The PDK used here is ASAP7 with modified .lib files: the timing, capacitance and power values were changed, while the .lef, .gds and wire RC files are unchanged. All results below are for the modified .lib, and differ from what the original PDK gives.

<file path="src/rtl/pkt_tx.sv">
// Packet transmitter: serialises 8-byte data frames or all-0xFF kill frames over a valid/ready byte stream.
// Define PKT_TX_CHKSUM_EN to fill data-frame byte B6 with the XOR checksum of B1..B5; otherwise B6 is 0x00.
module pkt_tx (
    input  logic        clk,
    input  logic        rst,
    input  logic [7:0]  veh_id,
    input  logic [7:0]  dest_id,
    input  logic [15:0] data,
    input  logic        data_valid,
    output logic        data_ready,
    input  logic        kill_req,
    output logic [7:0]  tx_frame,
    output logic        tx_valid,
    input  logic        tx_ready,
    output logic        busy
);

    typedef enum logic {
        IDLE,
        SEND
    } state_t;

    localparam logic [7:0] SOF_BYTE  = 8'h96;
    localparam logic [7:0] TYPE_BYTE = 8'h0F;
    localparam logic [7:0] EOF_BYTE  = 8'h62;
    localparam logic [7:0] KILL_BYTE = 8'hFF;

    state_t      state;
    state_t      state_nx;
    logic [2:0]  idx;
    logic [2:0]  idx_nx;
    logic        kill_pending;
    logic        kill_pending_nx;
    logic        kind_kill;
    logic        kind_kill_nx;
    logic        capture;

    logic [7:0]  dest_r;
    logic [7:0]  veh_r;
    logic [15:0] data_r;
    logic [7:0]  chksum;

    always_ff @(posedge clk or posedge rst) begin
        if (rst) begin
            state        <= IDLE;
            idx          <= '0;
            kill_pending <= 1'b0;
            kind_kill    <= 1'b0;
        end else begin
            state        <= state_nx;
            idx          <= idx_nx;
            kill_pending <= kill_pending_nx;
            kind_kill    <= kind_kill_nx;
        end
    end

    // Frame fields are snapshotted at accept so input changes during SEND cannot leak into the frame.
    always_ff @(posedge clk or posedge rst) begin
        if (rst) begin
            dest_r <= '0;
            veh_r  <= '0;
            data_r <= '0;
        end else if (capture) begin
            dest_r <= dest_id;
            veh_r  <= veh_id;
            data_r <= data;
        end
    end

    always_comb begin
        data_ready = (state == IDLE) && !kill_req && !kill_pending;
    end

    always_comb begin
        state_nx        = state;
        idx_nx          = idx;
        kill_pending_nx = kill_pending;
        kind_kill_nx    = kind_kill;
        capture         = 1'b0;
        case (state)
            IDLE: begin
                if (kill_req || kill_pending) begin
                    state_nx        = SEND;
                    idx_nx          = '0;
                    kind_kill_nx    = 1'b1;
                    kill_pending_nx = 1'b0;
                end else if (data_valid && data_ready) begin
                    state_nx     = SEND;
                    idx_nx       = '0;
                    kind_kill_nx = 1'b0;
                    capture      = 1'b1;
                end
            end
            SEND: begin
                if (kill_req) begin
                    kill_pending_nx = 1'b1;
                end
                if (tx_ready) begin
                    if (idx == 3'd7) begin
                        state_nx = IDLE;
                        idx_nx   = '0;
                    end else begin
                        idx_nx = idx + 3'd1;
                    end
                end
            end
            default: begin
                state_nx = IDLE;
            end
        endcase
    end

`ifdef PKT_TX_CHKSUM_EN
    always_comb begin
        chksum = TYPE_BYTE ^ dest_r ^ veh_r ^ data_r[15:8] ^ data_r[7:0];
    end
`else
    always_comb begin
        chksum = '0;
    end
`endif

    always_comb begin
        tx_valid = (state == SEND);
        busy     = (state == SEND);
        tx_frame = '0;
        if (state == SEND) begin
            if (kind_kill) begin
                tx_frame = KILL_BYTE;
            end else begin
                case (idx)
                    3'd0:    tx_frame = SOF_BYTE;
                    3'd1:    tx_frame = TYPE_BYTE;
                    3'd2:    tx_frame = dest_r;
                    3'd3:    tx_frame = veh_r;
                    3'd4:    tx_frame = data_r[15:8];
                    3'd5:    tx_frame = data_r[7:0];
                    3'd6:    tx_frame = chksum;
                    default: tx_frame = EOF_BYTE;
                endcase
            end
        end
    end

endmodule

</file>
<file path="config.mk">
export PLATFORM = asap7
export DESIGN_NAME = pkt_tx
export DESIGN_NICKNAME = d
export VERILOG_FILES = /design/src/rtl/pkt_tx.sv
export SDC_FILE = /design/constraint.sdc
export NUM_CORES = 1
export LEC_CHECK = 0
export BC_NLDM_LIB_FILES = /design/modified/asap7sc7p5t_AO_RVT_FF_nldm_211120.lib /design/modified/asap7sc7p5t_INVBUF_RVT_FF_nldm_220122.lib /design/modified/asap7sc7p5t_OA_RVT_FF_nldm_211120.lib /design/modified/asap7sc7p5t_SIMPLE_RVT_FF_nldm_211120.lib /design/modified/asap7sc7p5t_SEQ_RVT_FF_nldm_220123.lib
export BUFFER_PORTS_ARGS = -buffer_cell BUFx2_ASAP7_75t_R
export CORE_ASPECT_RATIO = 1.4
export CORE_MARGIN = 2.5
export CORE_UTILIZATION = 52
export CORNER = BC
export CTS_BUF_LIST = BUFx4_ASAP7_75t_R BUFx8_ASAP7_75t_R
export CTS_CLUSTER_DIAMETER = 8
export DETAILED_ROUTE_END_ITERATION = 16
export PLACE_DENSITY = 0.84
export SLEW_MARGIN = 25
export SYNTH_ARGS = -nofsm -noshare
export SYNTH_HDL_FRONTEND = slang
export SYNTH_SLANG_ARGS = --single-unit
</file>
<file path="constraint.sdc">
# times in ps, capacitances in fF
create_clock -name clk -period 210 [get_ports clk]
set_input_delay 0 -clock clk [delete_from_list [all_inputs] [get_ports clk]]
set_output_delay 0 -clock clk [all_outputs]
set_load 1 [all_outputs]
</file>
<file path="asap7_excerpts/config.mk">
# From asap7/config.mk (excerpt)
# A value set with ?= is a default, which the design's own settings replace.
export DONT_USE_CELLS          = *x1p*_ASAP7* *xp*_ASAP7*
export DONT_USE_CELLS          += SDF* ICG*
export IO_PLACER_H             ?= M4
export IO_PLACER_V             ?= M5
export PLACE_DENSITY ?= 0.60
export MIN_ROUTING_LAYER       ?= M2
export MIN_CLK_ROUTING_LAYER   ?= M4
export MAX_ROUTING_LAYER       ?= M7
</file>
<file path="asap7_excerpts/tech.lef">
# From asap7/lef/asap7_tech_1x_201209.lef (excerpt)
LAYER M2
  TYPE ROUTING ;
  DIRECTION HORIZONTAL ;
  WIDTH 0.018 ;
  PITCH 0.045 0.036 ;
END M2
LAYER M3
  TYPE ROUTING ;
  DIRECTION VERTICAL ;
  PITCH 0.036 ;
  WIDTH 0.018 ;
END M3
LAYER M4
  TYPE ROUTING ;
  DIRECTION HORIZONTAL ;
  PITCH 0.048 ;
  WIDTH 0.024 ;
END M4
LAYER M5
  TYPE ROUTING ;
  DIRECTION VERTICAL ;
  PITCH 0.048 ;
  WIDTH 0.024 ;
END M5
LAYER M6
  TYPE ROUTING ;
  DIRECTION HORIZONTAL ;
  PITCH 0.064 ;
  WIDTH 0.032 ;
END M6
LAYER M7
  TYPE ROUTING ;
  DIRECTION VERTICAL ;
  PITCH 0.064 ;
  WIDTH 0.032 ;
  TYPE ROUTING ;
  DIRECTION VERTICAL ;
END M7
# From asap7/lef/asap7sc7p5t_28_R_1x_220121a.lef (excerpt)
SITE asap7sc7p5t
  CLASS CORE ;
  SIZE 0.054 BY 0.270 ;
END asap7sc7p5t
</file>
<file path="asap7_excerpts/setRC.tcl">
# From asap7/setRC.tcl (excerpt)
# kohm/um and fF/um, for estimates until the routed wires are extracted.
set_layer_rc -layer M2 -resistance 4.62311E-02 -capacitance 1.84542E-01
set_layer_rc -layer M3 -resistance 3.63251E-02 -capacitance 1.53955E-01
set_layer_rc -layer M4 -resistance 2.03083E-02 -capacitance 1.89434E-01
set_layer_rc -layer M5 -resistance 1.93005E-02 -capacitance 1.71593E-01
set_layer_rc -layer M6 -resistance 1.18619E-02 -capacitance 1.76146E-01
set_layer_rc -layer M7 -resistance 1.25311E-02 -capacitance 1.47030E-01
set_wire_rc -signal -resistance 3.23151E-02 -capacitance 1.73323E-01
set_wire_rc -clock -resistance 5.13971E-02 -capacitance 1.44549E-01
</file>
<file path="asap7_excerpts/modified/cells.lib">
/* Modified .lib (not the original ASAP7 values) */
/* Excerpt of the modified library that the flow read. Cells: for some kinds of gate, the type with
   the most instances after synthesis (run 1). Some cells of the worst setup path after synthesis
   (run 1) are included. Delay tables are given for some arcs of that path, cut to the rows and
   columns near its slews and loads. Of an arc's conditions, only those that set its delay on the
   path are kept. Further tables are examples, with their first few index points only. All files
   have the units and conditions of the first. Everything else is left out. */
/* /design/modified/asap7sc7p5t_AO_RVT_FF_nldm_211120.lib (modified) */
library (asap7sc7p5t_AO_RVT_FF_nldm_211120) {
  delay_model : table_lookup;
  capacitive_load_unit (1,ff);
  leakage_power_unit : "1pW";
  time_unit : "1ps";
  voltage_unit : "1V";
  nom_voltage : 0.77;
  lu_table_template (delay_template_7x7_x1) {
    variable_1 : input_net_transition;
    variable_2 : total_output_net_capacitance;
  }
  cell (AO21x1_ASAP7_75t_R) {
    area : 0.08748;
    leakage_power () {
      value : 91.8569;
    }
    pin (Y) {
      direction : output;
      function : "(A1 * A2) + (B)";
      max_capacitance : 46.08;
      timing () {
        related_pin : "A1";
        timing_sense : positive_unate;
        timing_type : combinational;
        cell_rise (delay_template_7x7_x1) {
          index_1 ("5, 10, 20");
          index_2 ("0.72, 1.44");
          values ( \
            "15.3819, 18.2195", \
            "16.4771, 19.3194", \
            "18.2905, 21.1848" \
          );
        }
      }
    }
    pin (A1) {
      direction : input;
      capacitance : 0.719209;
      rise_capacitance : 0.719209;
      fall_capacitance : 0.709453;
    }
    pin (A2) {
      direction : input;
      capacitance : 0.735641;
      rise_capacitance : 0.735641;
      fall_capacitance : 0.735441;
    }
    pin (B) {
      direction : input;
      capacitance : 0.735977;
      rise_capacitance : 0.727109;
      fall_capacitance : 0.735977;
    }
  }
}
/* /design/modified/asap7sc7p5t_INVBUF_RVT_FF_nldm_220122.lib (modified) */
library (asap7sc7p5t_INVBUF_RVT_FF_nldm_211120) {
  lu_table_template (delay_template_7x7_x1) {
    variable_1 : input_net_transition;
    variable_2 : total_output_net_capacitance;
  }
  cell (BUFx2_ASAP7_75t_R) {
    area : 0.0729;
    leakage_power () {
      value : 84.3692;
    }
    pin (Y) {
      direction : output;
      function : "A";
      max_capacitance : 92.16;
    }
    pin (A) {
      direction : input;
      capacitance : 0.69245;
      rise_capacitance : 0.69245;
      fall_capacitance : 0.692047;
    }
  }
  cell (BUFx6f_ASAP7_75t_R) {
    area : 0.1458;
    pin (Y) {
      direction : output;
      function : "A";
      max_capacitance : 184.32;
      timing () {
        related_pin : "A";
        timing_sense : positive_unate;
        timing_type : combinational;
        cell_rise (delay_template_7x7_x1) {
          index_1 ("20, 40");
          index_2 ("5.76, 11.52, 23.04");
          values ( \
            "19.2101, 22.5149, 28.646", \
            "23.189, 26.5766, 32.7055" \
          );
        }
        cell_fall (delay_template_7x7_x1) {
          index_1 ("10, 20, 40");
          index_2 ("5.76, 11.52");
          values ( \
            "16.932, 20.0518", \
            "20.4357, 23.4983", \
            "25.5267, 28.7314" \
          );
        }
      }
    }
    pin (A) {
      direction : input;
      capacitance : 1.59979;
      rise_capacitance : 1.59979;
      fall_capacitance : 1.59554;
    }
  }
  cell (INVx1_ASAP7_75t_R) {
    area : 0.04374;
    leakage_power () {
      value : 40.4441;
    }
    pin (Y) {
      direction : output;
      function : "!A";
      max_capacitance : 46.08;
      timing () {
        related_pin : "A";
        timing_sense : negative_unate;
        timing_type : combinational;
        cell_rise (delay_template_7x7_x1) {
          index_1 ("5, 10");
          index_2 ("0.72, 1.44, 2.88");
          values ( \
            "6.79544, 9.37931, 14.439", \
            "8.72925, 11.5796, 16.6164" \
          );
        }
      }
    }
    pin (A) {
      direction : input;
      capacitance : 0.683716;
      rise_capacitance : 0.683678;
      fall_capacitance : 0.683716;
    }
  }
}
/* /design/modified/asap7sc7p5t_OA_RVT_FF_nldm_211120.lib (modified) */
library (asap7sc7p5t_OA_RVT_FF_nldm_211120) {
  lu_table_template (delay_template_7x7_x1) {
    variable_1 : input_net_transition;
    variable_2 : total_output_net_capacitance;
  }
  power_lut_template (power_template_7x7_x1) {
    variable_1 : input_transition_time;
    variable_2 : total_output_net_capacitance;
  }
  cell (OA21x2_ASAP7_75t_R) {
    area : 0.10206;
    leakage_power () {
      value : 178.773;
    }
    pin (Y) {
      direction : output;
      function : "(A1 * B) + (A2 * B)";
      max_capacitance : 92.16;
      timing () {
        related_pin : "B";
        timing_sense : positive_unate;
        timing_type : combinational;
        when : "(A1 * !A2)";
        cell_rise (delay_template_7x7_x1) {
          index_1 ("5, 10, 20, 40");
          index_2 ("1.44, 2.88");
          values ( \
            "15.0852, 17.4575", \
            "15.939, 18.3098", \
            "17.6064, 19.9739", \
            "20.1931, 22.6223" \
          );
        }
      }
      internal_power () {
        related_pin : "B";
        when : "(!A1 * A2)";
        rise_power (power_template_7x7_x1) {
          index_1 ("5, 10, 20");
          index_2 ("1.44, 2.88");
          values ( \
            "0.134871, 0.141113", \
            "0.131206, 0.137033", \
            "0.128252, 0.132422" \
          );
        }
      }
    }
    pin (A1) {
      direction : input;
      capacitance : 0.655458;
      rise_capacitance : 0.646727;
      fall_capacitance : 0.655458;
    }
    pin (A2) {
      direction : input;
      capacitance : 0.687399;
      rise_capacitance : 0.687399;
      fall_capacitance : 0.687326;
    }
    pin (B) {
      direction : input;
      capacitance : 0.6745;
      rise_capacitance : 0.6745;
      fall_capacitance : 0.667007;
    }
  }
}
/* /design/modified/asap7sc7p5t_SIMPLE_RVT_FF_nldm_211120.lib (modified) */
library (asap7sc7p5t_SIMPLE_RVT_FF_nldm_250407) {
  lu_table_template (delay_template_7x7) {
    variable_1 : input_net_transition;
    variable_2 : total_output_net_capacitance;
  }
  power_lut_template (power_template_7x7) {
    variable_1 : input_transition_time;
    variable_2 : total_output_net_capacitance;
  }
  cell (AND3x1_ASAP7_75t_R) {
    area : 0.08748;
    cell_leakage_power : 103.172;
    leakage_power () {
      value : 103.172;
    }
    pin (Y) {
      direction : output;
      function : "(A * B * C)";
      max_capacitance : 46.08;
      timing () {
        related_pin : "A";
        timing_sense : positive_unate;
        timing_type : combinational;
        cell_rise (delay_template_7x7) {
          index_1 ("5, 10, 20");
          index_2 ("0.72, 1.44");
          values ( \
            "13.4689, 15.6579", \
            "14.5427, 16.7195", \
            "16.6711, 18.8594" \
          );
        }
      }
    }
    pin (A) {
      direction : input;
      capacitance : 0.555324;
      rise_capacitance : 0.554559;
      fall_capacitance : 0.555324;
    }
    pin (B) {
      direction : input;
      capacitance : 0.52058;
      rise_capacitance : 0.52058;
      fall_capacitance : 0.511085;
    }
    pin (C) {
      direction : input;
      capacitance : 0.548604;
      rise_capacitance : 0.548604;
      fall_capacitance : 0.538456;
    }
  }
  cell (NAND2x1_ASAP7_75t_R) {
    area : 0.08748;
    cell_leakage_power : 92.0087;
    leakage_power () {
      value : 92.0087;
    }
    pin (Y) {
      direction : output;
      function : "(!A) + (!B)";
      max_capacitance : 46.08;
      timing () {
        related_pin : "B";
        timing_sense : negative_unate;
        timing_type : combinational;
        cell_rise (delay_template_7x7) {
          index_1 ("10, 20, 40");
          index_2 ("0.72, 1.44");
          values ( \
            "9.83288, 12.4947", \
            "12.6582, 16.1784", \
            "16.7954, 21.4074" \
          );
        }
      }
      internal_power () {
        related_pin : "B";
        rise_power (power_template_7x7) {
          index_1 ("5, 10, 20");
          index_2 ("0.72, 1.44");
          values ( \
            "0.145036, 0.158571", \
            "0.132281, 0.144024", \
            "0.127772, 0.134797" \
          );
        }
      }
    }
    pin (A) {
      direction : input;
      capacitance : 1.28399;
      rise_capacitance : 1.28399;
      fall_capacitance : 1.24392;
    }
    pin (B) {
      direction : input;
      capacitance : 1.28585;
      rise_capacitance : 1.28394;
      fall_capacitance : 1.28585;
    }
  }
  cell (NOR2x1_ASAP7_75t_R) {
    area : 0.08748;
    cell_leakage_power : 41.7443;
    leakage_power () {
      value : 41.7443;
    }
    pin (Y) {
      direction : output;
      function : "(!A * !B)";
      max_capacitance : 46.08;
      timing () {
        related_pin : "A";
        timing_sense : negative_unate;
        timing_type : combinational;
        cell_rise (delay_template_7x7) {
          index_1 ("5, 10");
          index_2 ("0.72, 1.44, 2.88");
          values ( \
            "7.89409, 10.0919, 14.3906", \
            "9.31204, 11.58, 15.9002" \
          );
        }
      }
    }
    pin (A) {
      direction : input;
      capacitance : 1.07855;
      rise_capacitance : 1.04222;
      fall_capacitance : 1.07855;
    }
    pin (B) {
      direction : input;
      capacitance : 1.09315;
      rise_capacitance : 1.09315;
      fall_capacitance : 1.09121;
    }
  }
  cell (OR3x1_ASAP7_75t_R) {
    area : 0.08748;
    pin (Y) {
      direction : output;
      function : "(A) + (B) + (C)";
      max_capacitance : 46.08;
      timing () {
        related_pin : "C";
        timing_sense : positive_unate;
        timing_type : combinational;
        cell_fall (delay_template_7x7) {
          index_1 ("5, 10, 20");
          index_2 ("0.72, 1.44, 2.88, 5.76");
          values ( \
            "23.1053, 26.1088, 31.0922, 39.7281", \
            "24.14, 27.1424, 32.1245, 40.7667", \
            "26.1322, 29.1207, 34.1051, 42.7548" \
          );
        }
      }
    }
    pin (A) {
      direction : input;
      capacitance : 0.797508;
      rise_capacitance : 0.797508;
      fall_capacitance : 0.79601;
    }
    pin (B) {
      direction : input;
      capacitance : 0.748088;
      rise_capacitance : 0.733781;
      fall_capacitance : 0.748088;
    }
    pin (C) {
      direction : input;
      capacitance : 0.788447;
      rise_capacitance : 0.772459;
      fall_capacitance : 0.788447;
    }
  }
  cell (OR4x1_ASAP7_75t_R) {
    area : 0.10206;
    cell_leakage_power : 120.191;
    leakage_power () {
      value : 120.191;
    }
    pin (Y) {
      direction : output;
      function : "(A) + (B) + (C) + (D)";
      max_capacitance : 46.08;
    }
    pin (A) {
      direction : input;
      capacitance : 0.801455;
      rise_capacitance : 0.801455;
      fall_capacitance : 0.799564;
    }
    pin (B) {
      direction : input;
      capacitance : 0.748647;
      rise_capacitance : 0.734616;
      fall_capacitance : 0.748647;
    }
    pin (C) {
      direction : input;
      capacitance : 0.747047;
      rise_capacitance : 0.731593;
      fall_capacitance : 0.747047;
    }
    pin (D) {
      direction : input;
      capacitance : 0.76914;
      rise_capacitance : 0.752337;
      fall_capacitance : 0.76914;
    }
  }
  cell (TIEHIx1_ASAP7_75t_R) {
    area : 0.04374;
    cell_leakage_power : 1.00322;
    leakage_power () {
      value : 1.00322;
    }
    pin (H) {
      direction : output;
      function : "1";
    }
  }
}
/* /design/modified/asap7sc7p5t_SEQ_RVT_FF_nldm_220123.lib (modified) */
library (asap7sc7p5t_SEQ_RVT_FF_nldm_220123) {
  lu_table_template (delay_template_7x7) {
    variable_1 : input_net_transition;
    variable_2 : total_output_net_capacitance;
  }
  power_lut_template (passive_power_template_7x1) {
    variable_1 : input_transition_time;
  }
  cell (DFFASRHQNx1_ASAP7_75t_R) {
    area : 0.37908;
    leakage_power () {
      value : 291.727;
    }
    pin (QN) {
      direction : output;
      function : "IQN";
      max_capacitance : 46.08;
      timing () {
        related_pin : "CLK";
        timing_sense : non_unate;
        timing_type : rising_edge;
        cell_rise (delay_template_7x7) {
          index_1 ("5, 10");
          index_2 ("1.44, 2.88, 5.76");
          values ( \
            "54.6423, 62.5123, 75.5776", \
            "56.7013, 64.5751, 77.6377" \
          );
        }
      }
    }
    pin (CLK) {
      direction : input;
      capacitance : 0.427679;
      rise_capacitance : 0.427679;
      fall_capacitance : 0.427514;
      internal_power () {
        when : "(!D * !RESETN * !SETN * !QN)";
        rise_power (passive_power_template_7x1) {
          index_1 ("5, 10");
          values ( \
            "0.357915, 0.352736" \
          );
        }
      }
    }
    pin (D) {
      direction : input;
      capacitance : 0.529915;
      rise_capacitance : 0.529915;
      fall_capacitance : 0.527434;
    }
    pin (RESETN) {
      direction : input;
      capacitance : 0.682473;
      rise_capacitance : 0.682473;
      fall_capacitance : 0.680258;
    }
    pin (SETN) {
      direction : input;
      capacitance : 0.989791;
      rise_capacitance : 0.987793;
      fall_capacitance : 0.989791;
    }
    ff (IQN,IQNN) {
      clear : "!SETN";
      clocked_on : "CLK";
      next_state : "!D";
      preset : "!RESETN";
    }
  }
}
</file>
# results with the modified .lib
Word-level counts from Yosys, hierarchy flattened
Cells that the tools add are included.

cells by class
  $add $sub $neg = 1
  equal/unequal tests = 11
  mux-type cells = 20
  bitwise logic cells = 1
  reduce and logical (&&, ||, !) cells = 11

operators by type and width
  operator               count
  $pmux W8 S7            1
  $mux W8                2
  $eq A3 B3 Y1 const B   4
  $mux W3                4
  $mux W1                10
  $eq A3 B2 Y1 const B   2
  $pmux W3 S2            1
  $reduce_and A2 Y1      3
  $ne A2 B2 Y1 const B   2
  $pmux W1 S2            2
  $add A3 B1 Y3 const B  1
  $eq A3 B1 Y1 const B   1
  $logic_and A1 B1 Y1    3
  $logic_not A3 Y1       1
  $ne A3 B1 Y1 const B   1
  $logic_not A1 Y1       2
  $ne A2 B1 Y1 const B   1
  $reduce_bool A2 Y1     1
  $logic_or A1 B1 Y1     1
  $not A1 Y1             1

word-level totals
  flip-flop bits (word level) = 38
  output and inout bits = 11
  word-level logic and storage cells = 51

Longest topological paths before layout
Gate-level depths: netlist (run 1).

  depth in word-level cells = 7
  mapped depth = 7

Worst setup path before layout (run 1)
No wires, ideal clock.

  path kind = reg-to-reg
  from = register state, in the netlist busy
  to = register veh_r[7]
  setup time = 19.7 ps
  arrival = 182.5 ps
  data required time = 190.3 ps
  slack = 7.8 ps
  cell stages (with the launch flop) = 8
  buffers on the path = 3
  period minus slack after synthesis = 202.2 ps
  cells stage by stage = DFFASRHQNx1 BUFx6f NAND2x2 OR3x1 BUFx6f BUFx3 NAND2x1 OA21x2

on the way
  longest elaborated chain between the ends = 7

ends and longest elaborated chain
  what                              RTL line  RTL
  from (decl)                       28        state_t state;
  from (signal assigned)            50        state <= state_nx;
  $not A1 Y1                        -
  $logic_and A1 B1 Y1 (2 in a row)  71        data_ready = (state == IDLE) && !kill_req && !kill_pending;
  $logic_and A1 B1 Y1               87        end else if (data_valid && data_ready) begin
  $mux W1                           87
  $mux W1                           82        if (kill_req || kill_pending) begin
  $mux W1 *                         80        case (state)
  to (signal assigned)              65        veh_r <= veh_id;
  to (decl)                         39        logic [7:0] veh_r;

Mark *: on every way between the ends. The rest lies on a longest branch, timed or not.
A chain may end at the register's enable or synchronous reset.

Worst setup path after layout (run 1)
  from = register idx[2]
  to = output port tx_frame[1]

on the way
  longest elaborated chain between the ends = 4
  elaborated cells on any way between the ends = 10

ends and longest elaborated chain
  what                                  RTL line  RTL
  from (decl)                           30        logic [2:0] idx;
  from (signal assigned)                51        idx <= idx_nx;
  $eq A3 B3 Y1 (tied with other cells)  131       case (idx)
  $pmux W8 S7 *                         131
  $mux W8 *                             128       if (kind_kill) begin
  $mux W8 *                             127       if (state == SEND) begin
  to (decl)                             12        output logic [7:0] tx_frame,

Marks and branches as above.

Cells and area after synthesis (run 1), for the excerpt's cell types
cells by type
  library cell                   count  area of all instances (sq um)
  DFFASRHQNx1                    38     14.405
  OA21x2                         38     3.878
  NAND2x1                        31     2.712
  AO21x1                         14     1.225
  INVx1                          10     0.437
  OR4x1                          8      0.816
  OR3x1                          8      0.700
  AND3x1                         7      0.612
  BUFx2                          6      0.437
  BUFx6f                         4      0.583
  NOR2x1                         2      0.175
  TIEHIx1                        1      0.044
  types not in the excerpt (16)  43     4.986
  all cells                      210    31.012

Worst setup path after synthesis (run 1), arc by arc
No wires, ideal clock.

launch
  path kind = reg-to-reg
  clock arrival at the launching flip-flop = 0.0 ps

arc by arc
  library cell  timing arc  edges         slew at the input (ps)  load capacitance (fF)  cell delay (ps)  arrival at the output (ps)
  DFFASRHQNx1   CLK to QN   rise to rise  0.0                     1.60                   53.5             53.5
  BUFx6f        A to Y      rise to rise  26.2                    7.95                   21.7             75.2
  NAND2x2       A to Y      rise to fall  13.4                    1.29                   8.4              83.6
  OR3x1         C to Y      fall to fall  8.7                     1.60                   27.4             111.0
  BUFx6f        A to Y      fall to fall  15.1                    8.53                   20.2             131.2
  BUFx3         A to Y      fall to fall  12.2                    8.07                   23.4             154.6
  NAND2x1       B to Y      fall to rise  18.6                    0.67                   12.1             166.6
  OA21x2        B to Y      rise to rise  18.5                    0.53                   15.9             182.5

end of the path
  arrival = 182.5 ps
  data required time = 190.3 ps
  slack = 7.8 ps

# results with the modified .lib
==> impl_metrics.tcl, run 1 <==
set metrics [dict create \
    first_iter_violations 88 \
    synth_seq_area_share 0.465 \
    insertion_delay_ps 48 \
    drive_above_1_share 0.657 \
    via_per_inst 6.08 \
    rsz0062_at_grt "true" \
    synth_top_area_share 0.465 \
    routabilityCongestion 0.535 \
    die_h_um 14.1 \
    placedCellCount 354 \
    gr-usage-all-layers 0.0636 \
    layout.cells.non_filler 489 \
    fin_crit_sh 1.20 \
    final_util 0.876 \
    grtUsagem3 0.139 \
    grt_pass1_vias 2698 \
    cts_tree "built" \
    port-buffer-count 47 \
    fin_ws_ps -41.4 \
    final.min_clock_period_ps 251 \
    synth.area.top_cells "DFFASRHQNx1, OA21x2, NAND2x1" \
    slew_headroom 0.710 \
    cp_top_family "buffers and inverters" \
    clkTransAtPathRegs_ps 19 \
    critPathMaxFanout 5 \
    vias 2974 \
    cts_max_path_buffers 2 \
    io_pins 48 \
    fp.dieW_um 11.5 \
    critPathCapture "tx_frame[1]" \
    start_util 0.537 \
    required_ps 210 \
    p_total_uw 1140 \
    dp_hpwl_um 510 \
    nNetsFinal 459 \
    cp_slowest_stage_delay_ps 58 \
    std_cell_rows 33 \
    syn_avg_cell_area_um2 0.148 \
    syn_inst 210 \
    violations "hold timing, setup timing" \
    worst-r2r-cell-count 7 \
    cp-startpoint "idx[2]$_DFFE_PP0P_" \
    crit_path_top_delay_cell "DFFASRHQNx1" \
    crit_type "register to output pin" \
    post_dp_cell_area_um2 37.3 \
    numCtsBuffers 5 \
    cts_sinks 38 \
    path_depth 7 \
    setup_violations 40 \
    timing.fmax_ghz 3.98 \
    critPathLaunchType "register" \
    slew_violations 0 \
    post_drt_wl_per_cell_um 2.00 \
    endpoint_kind "output pin" \
    dieArea_um2 163 \
    ir_drop_uv 5660 \
    cp_common_cell "BUFx3" \
    htree_num_levels 2 \
    grtUsagem2 0.119 \
    top_usage_layer "M3" \
    ys_warn_count 1 \
    worst-path-buf-inv 3 \
    ys_types 28 \
    reg2reg_to "dest_r[4]$_DFFE_PP0P_" \
    cts_root_buffer "BUFx4" \
    timing.rr.start "busy$_DFF_PP0_" \
    synth_top_area_cell "DFFASRHQNx1" \
    grt_max_degree 39 \
    status "finished, violations left" \
    ant_nets 0 \
    grt_pass1_wl_um 1340 \
    dr.pass1.iters 4 \
    drcViolationCount 0 \
    p_per_area_mw_per_mm2 22500 \
    cp_cell_sequence "BUFx3 > BUFx6f > OR2x2 > OA211x2 > AO21x1 > AOI21x1 > BUFx3" \
    antennaDiodeCount 0 \
    min_path_type "primary input to async pin" \
    fin_worst_skew_ps 2.69 \
    syn-cell-area_um2 31.0 \
    cap_viol_max_count 0 \
    fin_area_um2 50.6 \
    use_m4 0.0201 \
    worstMarginPinSlew_ps 92.8 \
    r2r_setup_slack_ps -25 \
    crit_arrival_ps 251 \
    overflow 0 \
    routed_wl_um 976 \
    area_delta_synth_final_pct 63.1 \
    core_um2 57.7 \
    whs_ps -4.08 \
    synth-seq-cells 38 \
    leakage_uw 0.0434 \
    hold_viol 3 \
]
cell usage in the layout (no fill, tap or decap), types with 5 or more instances in the layout:
cell type,count
BUFx2,143
OA21x2,38
DFFASRHQNx1,38
TIEHIx1,38
NAND2x2,28
BUFx3,22
AO21x1,14
BUFx6f,13
INVx1,11
OR4x1,8
AOI21x1,8
AND3x1,7
OR2x2,7
OR3x1,7
BUFx4,5
worst register-to-register path, stage by stage, from the launching register on:
cell and delay (ps):
DFFASRHQNx1 62, BUFx3 21, NAND2x2 9, OR3x2 48, BUFx6f 26, BUFx16f 21, NAND2x2 14, OA21x2 16
final cells by class:
class | count | area, µm²
Timing Repair Buffer | 183 | 15.7
Multi-Input combinational cell | 140 | 15.3
Sequential cell | 38 | 14.4
Fill cell | 190 | 7.14
Tap cell | 66 | 1.92
Tie cell | 38 | 1.66
Inverter | 14 | 0.729
Clock buffer | 5 | 0.510
Clock inverter | 3 | 0.190
Timing Repair inverter | 2 | 0.160
cells in the mapped netlist:
library cell  count
OAI21x1           2
BUFx6f            4
NAND2x1          31
AOI211x1          1
OA21x2           38
NOR2x1            2
INVx2             3
OR2x2             7
INVx3             1
AO22x1            1
AO21x1           14
AND3x1            7
BUFx12f           3
AOI21x1           8
OR4x1             8
OR3x1             8
OA211x2           4
BUFx3             4
NAND2x2           1
OAI22x1           1
OA22x2            1
AO221x1           1
INVx1            10
AND2x2            3
TIEHIx1           1
BUFx2             6
DFFASRHQNx1      38
AND4x1            2
cells by family after synthesis:
| family | after synthesis | synth area share |
|---|---|---|
| and+or+nand+nor | 69 | 0.201 |
| DFF | 38 | 0.465 |
| buffers and inverters | 31 | 0.0917 |
| AOI/OAI and AO/OA | 71 | 0.241 |
| other | 1 | 0.00141 |
per-stage QoR:
stage                     setup TNS [ps]  worst slack (ps)
after global routing               -1045             -49.1
after global placement                 0              6.38
after floorplan                        0              7.79
after CTS                           -365             -36.0
final                               -815             -41.4
after detailed placement               0              2.60
per-layer routing:
layer  up-vias  wire length, µm  share of wire
M6           0                0              0
M7           -                0              0
M4          33              114           0.12
M1        1099                -              -
M5           0               48          0.049
M2        1587              288           0.30
M3         255              524           0.54
power breakdown:
part	internal [µW]	switching [µW]
combinational	291	328
sequential	330	46.9
clock	50.7	90.6
total	672	465
flip-flops by register name (all words and copies together) (netlist names):
signal	flops
data_r	16
dest_r	8
veh_r	8
idx	3
busy	1
kill_pending	1
kind_kill	1
what timing repair did:
action,in CTS,in global routing
setup endpoints to repair,9,39
resized for setup,13,45
cloned,4,4
hold endpoints to repair,75,3
pin swaps,9,15
hold buffers,101,3
setup buffers,8,8
how the worst min path moves through the flow:
stage / from / endpoint / slack, ps / cells past startpoint
6_report: rst / veh_r[4]$_DFFE_PP0P_ / -4 / 5
2_1_floorplan: data[15] / data_r[15]$_DFFE_PP0P_ / 0.4 / 1
3_5_place_dp: veh_id[0] / veh_r[0]$_DFFE_PP0P_ / 13 / 2
5_1_grt: data[15] / data_r[15]$_DFFE_PP0P_ / 0.4 / 5
3_3_place_gp: data[11] / data_r[11]$_DFFE_PP0P_ / 13 / 2
4_1_cts: data[3] / data_r[3]$_DFFE_PP0P_ / -12 / 4
Note: power is estimated with default switching activity, not from simulation.
==> run 2, diff against run 1 <==
--- a/config.mk
+++ b/config.mk
@@ -8,12 +8,13 @@
 export BC_NLDM_LIB_FILES = /design/modified/asap7sc7p5t_AO_RVT_FF_nldm_211120.lib /design/modified/asap7sc7p5t_INVBUF_RVT_FF_nldm_220122.lib /design/modified/asap7sc7p5t_OA_RVT_FF_nldm_211120.lib /design/modified/asap7sc7p5t_SIMPLE_RVT_FF_nldm_211120.lib /design/modified/asap7sc7p5t_SEQ_RVT_FF_nldm_220123.lib
 export BUFFER_PORTS_ARGS = -buffer_cell BUFx2_ASAP7_75t_R
 export CORE_ASPECT_RATIO = 1.4
-export CORE_MARGIN = 2.5
+export CORE_MARGIN = 3
 export CORE_UTILIZATION = 52
 export CORNER = BC
 export CTS_BUF_LIST = BUFx4_ASAP7_75t_R BUFx8_ASAP7_75t_R
 export CTS_CLUSTER_DIAMETER = 8
 export DETAILED_ROUTE_END_ITERATION = 16
+export GPL_TIMING_DRIVEN = 0
 export PLACE_DENSITY = 0.84
 export SLEW_MARGIN = 25
 export SYNTH_ARGS = -nofsm -noshare
# results with the modified .lib
==> run 2 against run 1 <==
Clock power down 8%. Die area increased by 16%. Critical path type unchanged. Core utilization rose by 3.4 points. The flow finishes with violations (setup timing). Non-clock buffer count is 7 higher. Global-route usage up 0.22 points. Largest power group unchanged. Sequential power hardly changed.
==> impl_metrics.tcl, run 2 (same netlist as run 1, synthesis figures left out) <==
set metrics [dict create \
    nNetsFinal 464 \
    worst-r2r-cell-count 7 \
    largest_register "data_r" \
    cp_slowest_stage_delay_ps 71 \
    drive_above_1_share 0.635 \
    core_um2 56.0 \
    grt_pass1_wl_um 1560 \
    htree_num_levels 2 \
    layout_commonest_cell "BUFx2" \
    p_int_uw 655 \
    via_per_inst 6.42 \
    swShare 0.414 \
    ir_drop_uv 6430 \
    gr-usage-all-layers 0.0658 \
    io_pins 48 \
    drcViolationCount 0 \
    fin_worst_skew_ps 2.20 \
    largest_reg_flops 16 \
    violations "setup timing" \
    drt-m2-wl_um 308 \
    worstMarginPinSlew_ps 139 \
    p_total_uw 1120 \
    crit_path_top_delay_cell "DFFASRHQNx1" \
    dr.pass1.iters 3 \
    vias 3153 \
    pwr-share-seq 0.339 \
    reg2reg_to "dest_r[0]$_DFFE_PP0P_" \
    crit_type "register to output pin" \
    std_cell_rows 32 \
    cts_tree "built" \
    insertion_delay_ps 48 \
    fin_area_um2 50.9 \
    cts_sinks 38 \
    leakage_uw 0.0447 \
    clkTransAtPathRegs_ps 18 \
    final.min_clock_period_ps 248 \
    routabilityCongestion 0.530 \
    port-buffer-count 47 \
    r2r_setup_slack_ps -10 \
    cts_root_buffer "BUFx4" \
    hold_viol 0 \
    min_path_type "primary input to register" \
    critPathMaxFanout 8 \
    routed_wl_um 1130 \
    slew_headroom 0.565 \
    status "finished, violations left" \
    critPathLaunchType "register" \
    fin_crit_sh 1.18 \
    grt_max_degree 39 \
    first_iter_violations 114 \
    overflow 0 \
    holdPathStages 5 \
    post_drt_wl_per_cell_um 2.30 \
    fin_ws_ps -38.1 \
    dieArea_um2 190 \
    hp-start "data[9]" \
    numCtsBuffers 5 \
    wl_m3_um 581 \
    grt_pass1_vias 2926 \
    combPwrFrac 0.545 \
    area_delta_synth_final_pct 64.3 \
    rsz0062_at_grt "true" \
    cts_max_path_buffers 2 \
    clock_power_share 0.117 \
    p_sw_uw 462 \
    fillCellCount 162 \
    wl_m4_um 176 \
    cp_top_family "flip-flops" \
    p_per_area_mw_per_mm2 21900 \
    min_to "data_r[9]$_DFFE_PP0P_" \
    crit_arrival_ps 248 \
    post_dp_cell_area_um2 37.9 \
    largestRegisters "data_r x16, dest_r x8, veh_r x8" \
    final_cell_mix "BUFx2, OA21x2, DFFASRHQNx1, TIEHIx1, BUFx3" \
    fp.dieW_um 12.5 \
    setup_violations 40 \
    cap_viol_max_count 0 \
    timing.fmax_ghz 4.03 \
    cp_cell_sequence "INVx2 > BUFx6f > OR3x1 > AO21x1 > AOI21x1 > BUFx2" \
    slew_violations 0 \
    dp_hpwl_um 560 \
    timing.rr.start "busy$_DFF_PP0_" \
    required_ps 210 \
    antennaDiodeCount 0 \
    start_util 0.554 \
    ant_nets 0 \
    endpoint_kind "output pin" \
    worst-path-buf-inv 3 \
    die_h_um 15.1 \
]
run 2: layout make-up:
cell class,count,area [µm²],share of cell area
clock inverter,2,0.0875,0.00172
tie,38,1.66,0.0326
multi-input combinational,140,14.7,0.289
buffer,17,2.73,0.0535
tap,64,1.87,0.0366
inverter,14,0.802,0.0157
clock buffer,5,0.510,0.0100
sequential,38,14.4,0.283
timing repair buffer,173,14.2,0.278
run 2: what timing repair did:
action,4_1_cts,5_1_grt
setup buffers,10,6
pin swaps,5,12
cloned,7,1
hold buffers,101,1
hold endpoints to repair,75,1
gates resized for setup,41,23
setup endpoints to repair,30,40
run 2: per-stage QoR:
stage / instances / util / TNS [ps] / hold WS, ps / worst slack, ps
detailed placement: 358 / 0.678 / -4.68 / 13.4 / -1.77
global route: 491 / 0.910 / -656 / 2.33 / -41.1
global placement: 358 / 0.677 / -2.75 / 13.3 / -1.36
finish: 491 / 0.910 / -501 / 1.84 / -38.1
CTS: 483 / 0.877 / -372 / -10.1 / -32.2
floorplan: 247 / - / 0 / 0.353 / 7.79
run 2: power groups by stage:
stage	combinational, µW	clock [µW]	sequential [µW]
after floorplan	350	0	371
after global placement	439	0	377
after detailed placement	441	0	376
after CTS	547	126	373
after global routing	627	135	380
final	608	130	379
run 2: worst max path at each step:
stage,start,end,slack (ps),cells past startpoint
4_1_cts,idx[1]$_DFFE_PP0P_,tx_frame[1],-32,7
3_3_place_gp,busy$_DFF_PP0_,dest_r[7]$_DFFE_PP0P_,-1,7
5_1_grt,idx[2]$_DFFE_PP0P_,tx_frame[5],-41,6
2_1_floorplan,busy$_DFF_PP0_,veh_r[7]$_DFFE_PP0P_,8,7
3_5_place_dp,busy$_DFF_PP0_,dest_r[7]$_DFFE_PP0P_,-2,7
6_report,idx[2]$_DFFE_PP0P_,tx_frame[5],-38,6
run 2: worst min-delay path: cells and delay by family:
kind                   cells  cell delay [ps]
buffers and inverters      4               54
AOI/OAI and AO/OA          1               15
run 2: per-layer routing:
| metal | track usage | part of all wire | vias to the layer above |
|---|---|---|---|
| M1 | - | - | 1108 |
| M2 | 0.114 | 0.27 | 1666 |
| M3 | 0.146 | 0.51 | 332 |
| M4 | 0.0344 | 0.16 | 47 |
| M5 | 0.0228 | 0.056 | 0 |
| M6 | 0 | 0 | 0 |
| M7 | 0 | 0 | - |
==> run 3, diff against run 2 <==
--- a/config.mk
+++ b/config.mk
@@ -6,7 +6,7 @@
 export NUM_CORES = 1
 export LEC_CHECK = 0
 export BC_NLDM_LIB_FILES = /design/modified/asap7sc7p5t_AO_RVT_FF_nldm_211120.lib /design/modified/asap7sc7p5t_INVBUF_RVT_FF_nldm_220122.lib /design/modified/asap7sc7p5t_OA_RVT_FF_nldm_211120.lib /design/modified/asap7sc7p5t_SIMPLE_RVT_FF_nldm_211120.lib /design/modified/asap7sc7p5t_SEQ_RVT_FF_nldm_220123.lib
-export BUFFER_PORTS_ARGS = -buffer_cell BUFx2_ASAP7_75t_R
+export BUFFER_PORTS_ARGS = -buffer_cell BUFx4_ASAP7_75t_R
 export CORE_ASPECT_RATIO = 1.4
 export CORE_MARGIN = 3
 export CORE_UTILIZATION = 52
# results with the modified .lib
==> run 3 against run 2 <==
The flow still finishes with violations (setup timing). Register-to-register slack about the same. Clock-buffer cell count rose by 1. Power grew 3.6%. Core utilization increased by 2.5 points. First-iteration DRC count fell by 54%. Sequential power about the same. Sequential share of layout area shrank 0.76 points. Cell area is 2.8% higher. Setup slack lost 2.7 ps. Clock power increased by 14%. Die area did not move. Largest power group unchanged.
==> impl_metrics.tcl, run 3 (same netlist as run 1, synthesis figures left out) <==
set metrics [dict create \
    status "finished, violations left" \
    violations "setup timing" \
    fillCellCount 143 \
    multi_input_area_um2 15.3 \
    final_cell_mix "BUFx2, BUFx4, OA21x2, DFFASRHQNx1, TIEHIx1" \
    std_cell_rows 32 \
    timing.fmax_ghz 3.99 \
    min_path_type "primary input to register" \
    ir_drop_uv 6070 \
    dp_hpwl_um 568 \
    grt_max_degree 39 \
    required_ps 210 \
    cts_tree "built" \
    slew_headroom 0.552 \
    post_drt_wl_per_cell_um 2.53 \
    largest_reg_flops 16 \
    fin_ws_ps -40.8 \
    fp.dieW_um 12.5 \
    htree_num_levels 2 \
    ant_nets 0 \
    post_dp_cell_area_um2 39.3 \
    numCtsBuffers 5 \
    vias 3242 \
    overflow 0 \
    clkTransAtPathRegs_ps 20 \
    cts_sinks 38 \
    crit_arrival_ps 251 \
    grt_pass1_wl_um 1460 \
    cts_max_path_buffers 2 \
    gr-usage-all-layers 0.0612 \
    whs_ps 6.85 \
    port-buffer-count 47 \
    crit_type "register to output pin" \
    routed_wl_um 1230 \
    endpoint_kind "output pin" \
    fin_worst_skew_ps 2.48 \
    slew_violations 0 \
    cts_root_buffer "BUFx4" \
    routabilityCongestion 0.520 \
    via_per_inst 6.67 \
    critPathLaunchType "register" \
    leakage_uw 0.0468 \
    start_util 0.554 \
    layout.cells.non_filler 486 \
    core_um2 56.0 \
    final.min_clock_period_ps 251 \
    dr.pass1.iters 4 \
    largest_register "data_r" \
    drive_above_1_share 0.661 \
    worstMarginPinSlew_ps 143 \
    grt_pass1_vias 2895 \
    nNetsFinal 458 \
    fin_crit_sh 1.19 \
    hold_viol 0 \
    critPathMaxFanout 6 \
    insertion_delay_ps 48 \
    drcViolationCount 0 \
    p_per_area_mw_per_mm2 22100 \
    fin_area_um2 52.4 \
    rsz0062_at_grt "true" \
    setup_violations 38 \
    largestRegisters "data_r x16, dest_r x8, veh_r x8" \
    antennaDiodeCount 0 \
    placedCellCount 358 \
    cap_viol_max_count 0 \
    dieArea_um2 190 \
    die_h_um 15.1 \
    area_delta_synth_final_pct 68.8 \
    ff_latch_area_um2 14.4 \
    layout_commonest_cell "BUFx2" \
    io_pins 48 \
    first_iter_violations 52 \
]
==> run 3: final cells by class <==
class | count | share of cell area
Multi-Input combinational cell | 140 | 0.292
Timing Repair Buffer | 167 | 0.284
Sequential cell | 38 | 0.275
Buffer | 17 | 0.0521
Tap cell | 64 | 0.0356
Tie cell | 38 | 0.0317
Inverter | 14 | 0.0145
Clock buffer | 6 | 0.0117
Clock inverter | 2 | 0.00251
==> run 3: power by group <==
part	internal, µW	total (µW)	switching (µW)
clock network	58.0	148	90.4
logic	286	628	342
registers	330	381	50.6
total	674	1160	483
==> run 3: stage by stage <==
| step | worst slack, ps | setup TNS, ps | power (µW) | utilization |
|---|---|---|---|---|
| 2_1_floorplan | 7.79 | 0 | 721 | - |
| 3_3_place_gp | -5.54 | -12.3 | 842 | 0.702 |
| 3_5_place_dp | -5.59 | -13.0 | 844 | 0.702 |
| 4_1_cts | -30.4 | -218 | 1090 | 0.876 |
| 5_1_grt | -43.2 | -652 | 1180 | 0.935 |
| 6_report | -40.8 | -510 | 1160 | 0.935 |
==> run 3: critical path, stage by stage, from the launching register on <==
cell and delay (ps):
DFFASRHQNx1 57, BUFx3 24, INVx5 13, BUFx3 19, OR3x1 23, AO21x1 23
AOI21x1 18, BUFx4f 21
==> run 3: per-layer routing <==
metal  vias up  global-route usage  wire length, µm
M7           -                   0                0
M6           0                   0                0
M5           2              0.0194               61
M4          66              0.0372              205
M3         408               0.136              648
M2        1669               0.104              312
M1        1097                   -                -
==> run 3: repair_timing <==
action	CTS	global route
endpoints found under the setup margin	30	39
gates resized for setup	24	48
gates cloned	1	6
hold endpoints to repair	75	2
pin swaps	8	8
hold buffers	101	2
setup buffers	9	1
==> run 3: path summary, 6_finish.rpt <==
path	from	end	slack (ps)	depth (start not counted)
max in group asynchronous	rst	data_r[1]$_DFFE_PP0P_	168	4
setup reg to reg	busy$_DFF_PP0_	dest_r[0]$_DFFE_PP0P_	-11	7
hold / removal	veh_id[3]	veh_r[3]$_DFFE_PP0P_	7	5
min in group asynchronous	rst	veh_r[4]$_DFFE_PP0P_	9	4
hold reg to reg	data_r[7]$_DFFE_PP0P_	data_r[7]$_DFFE_PP0P_	65	2
setup / recovery	idx[1]$_DFFE_PP0P_	tx_frame[5]	-41	7
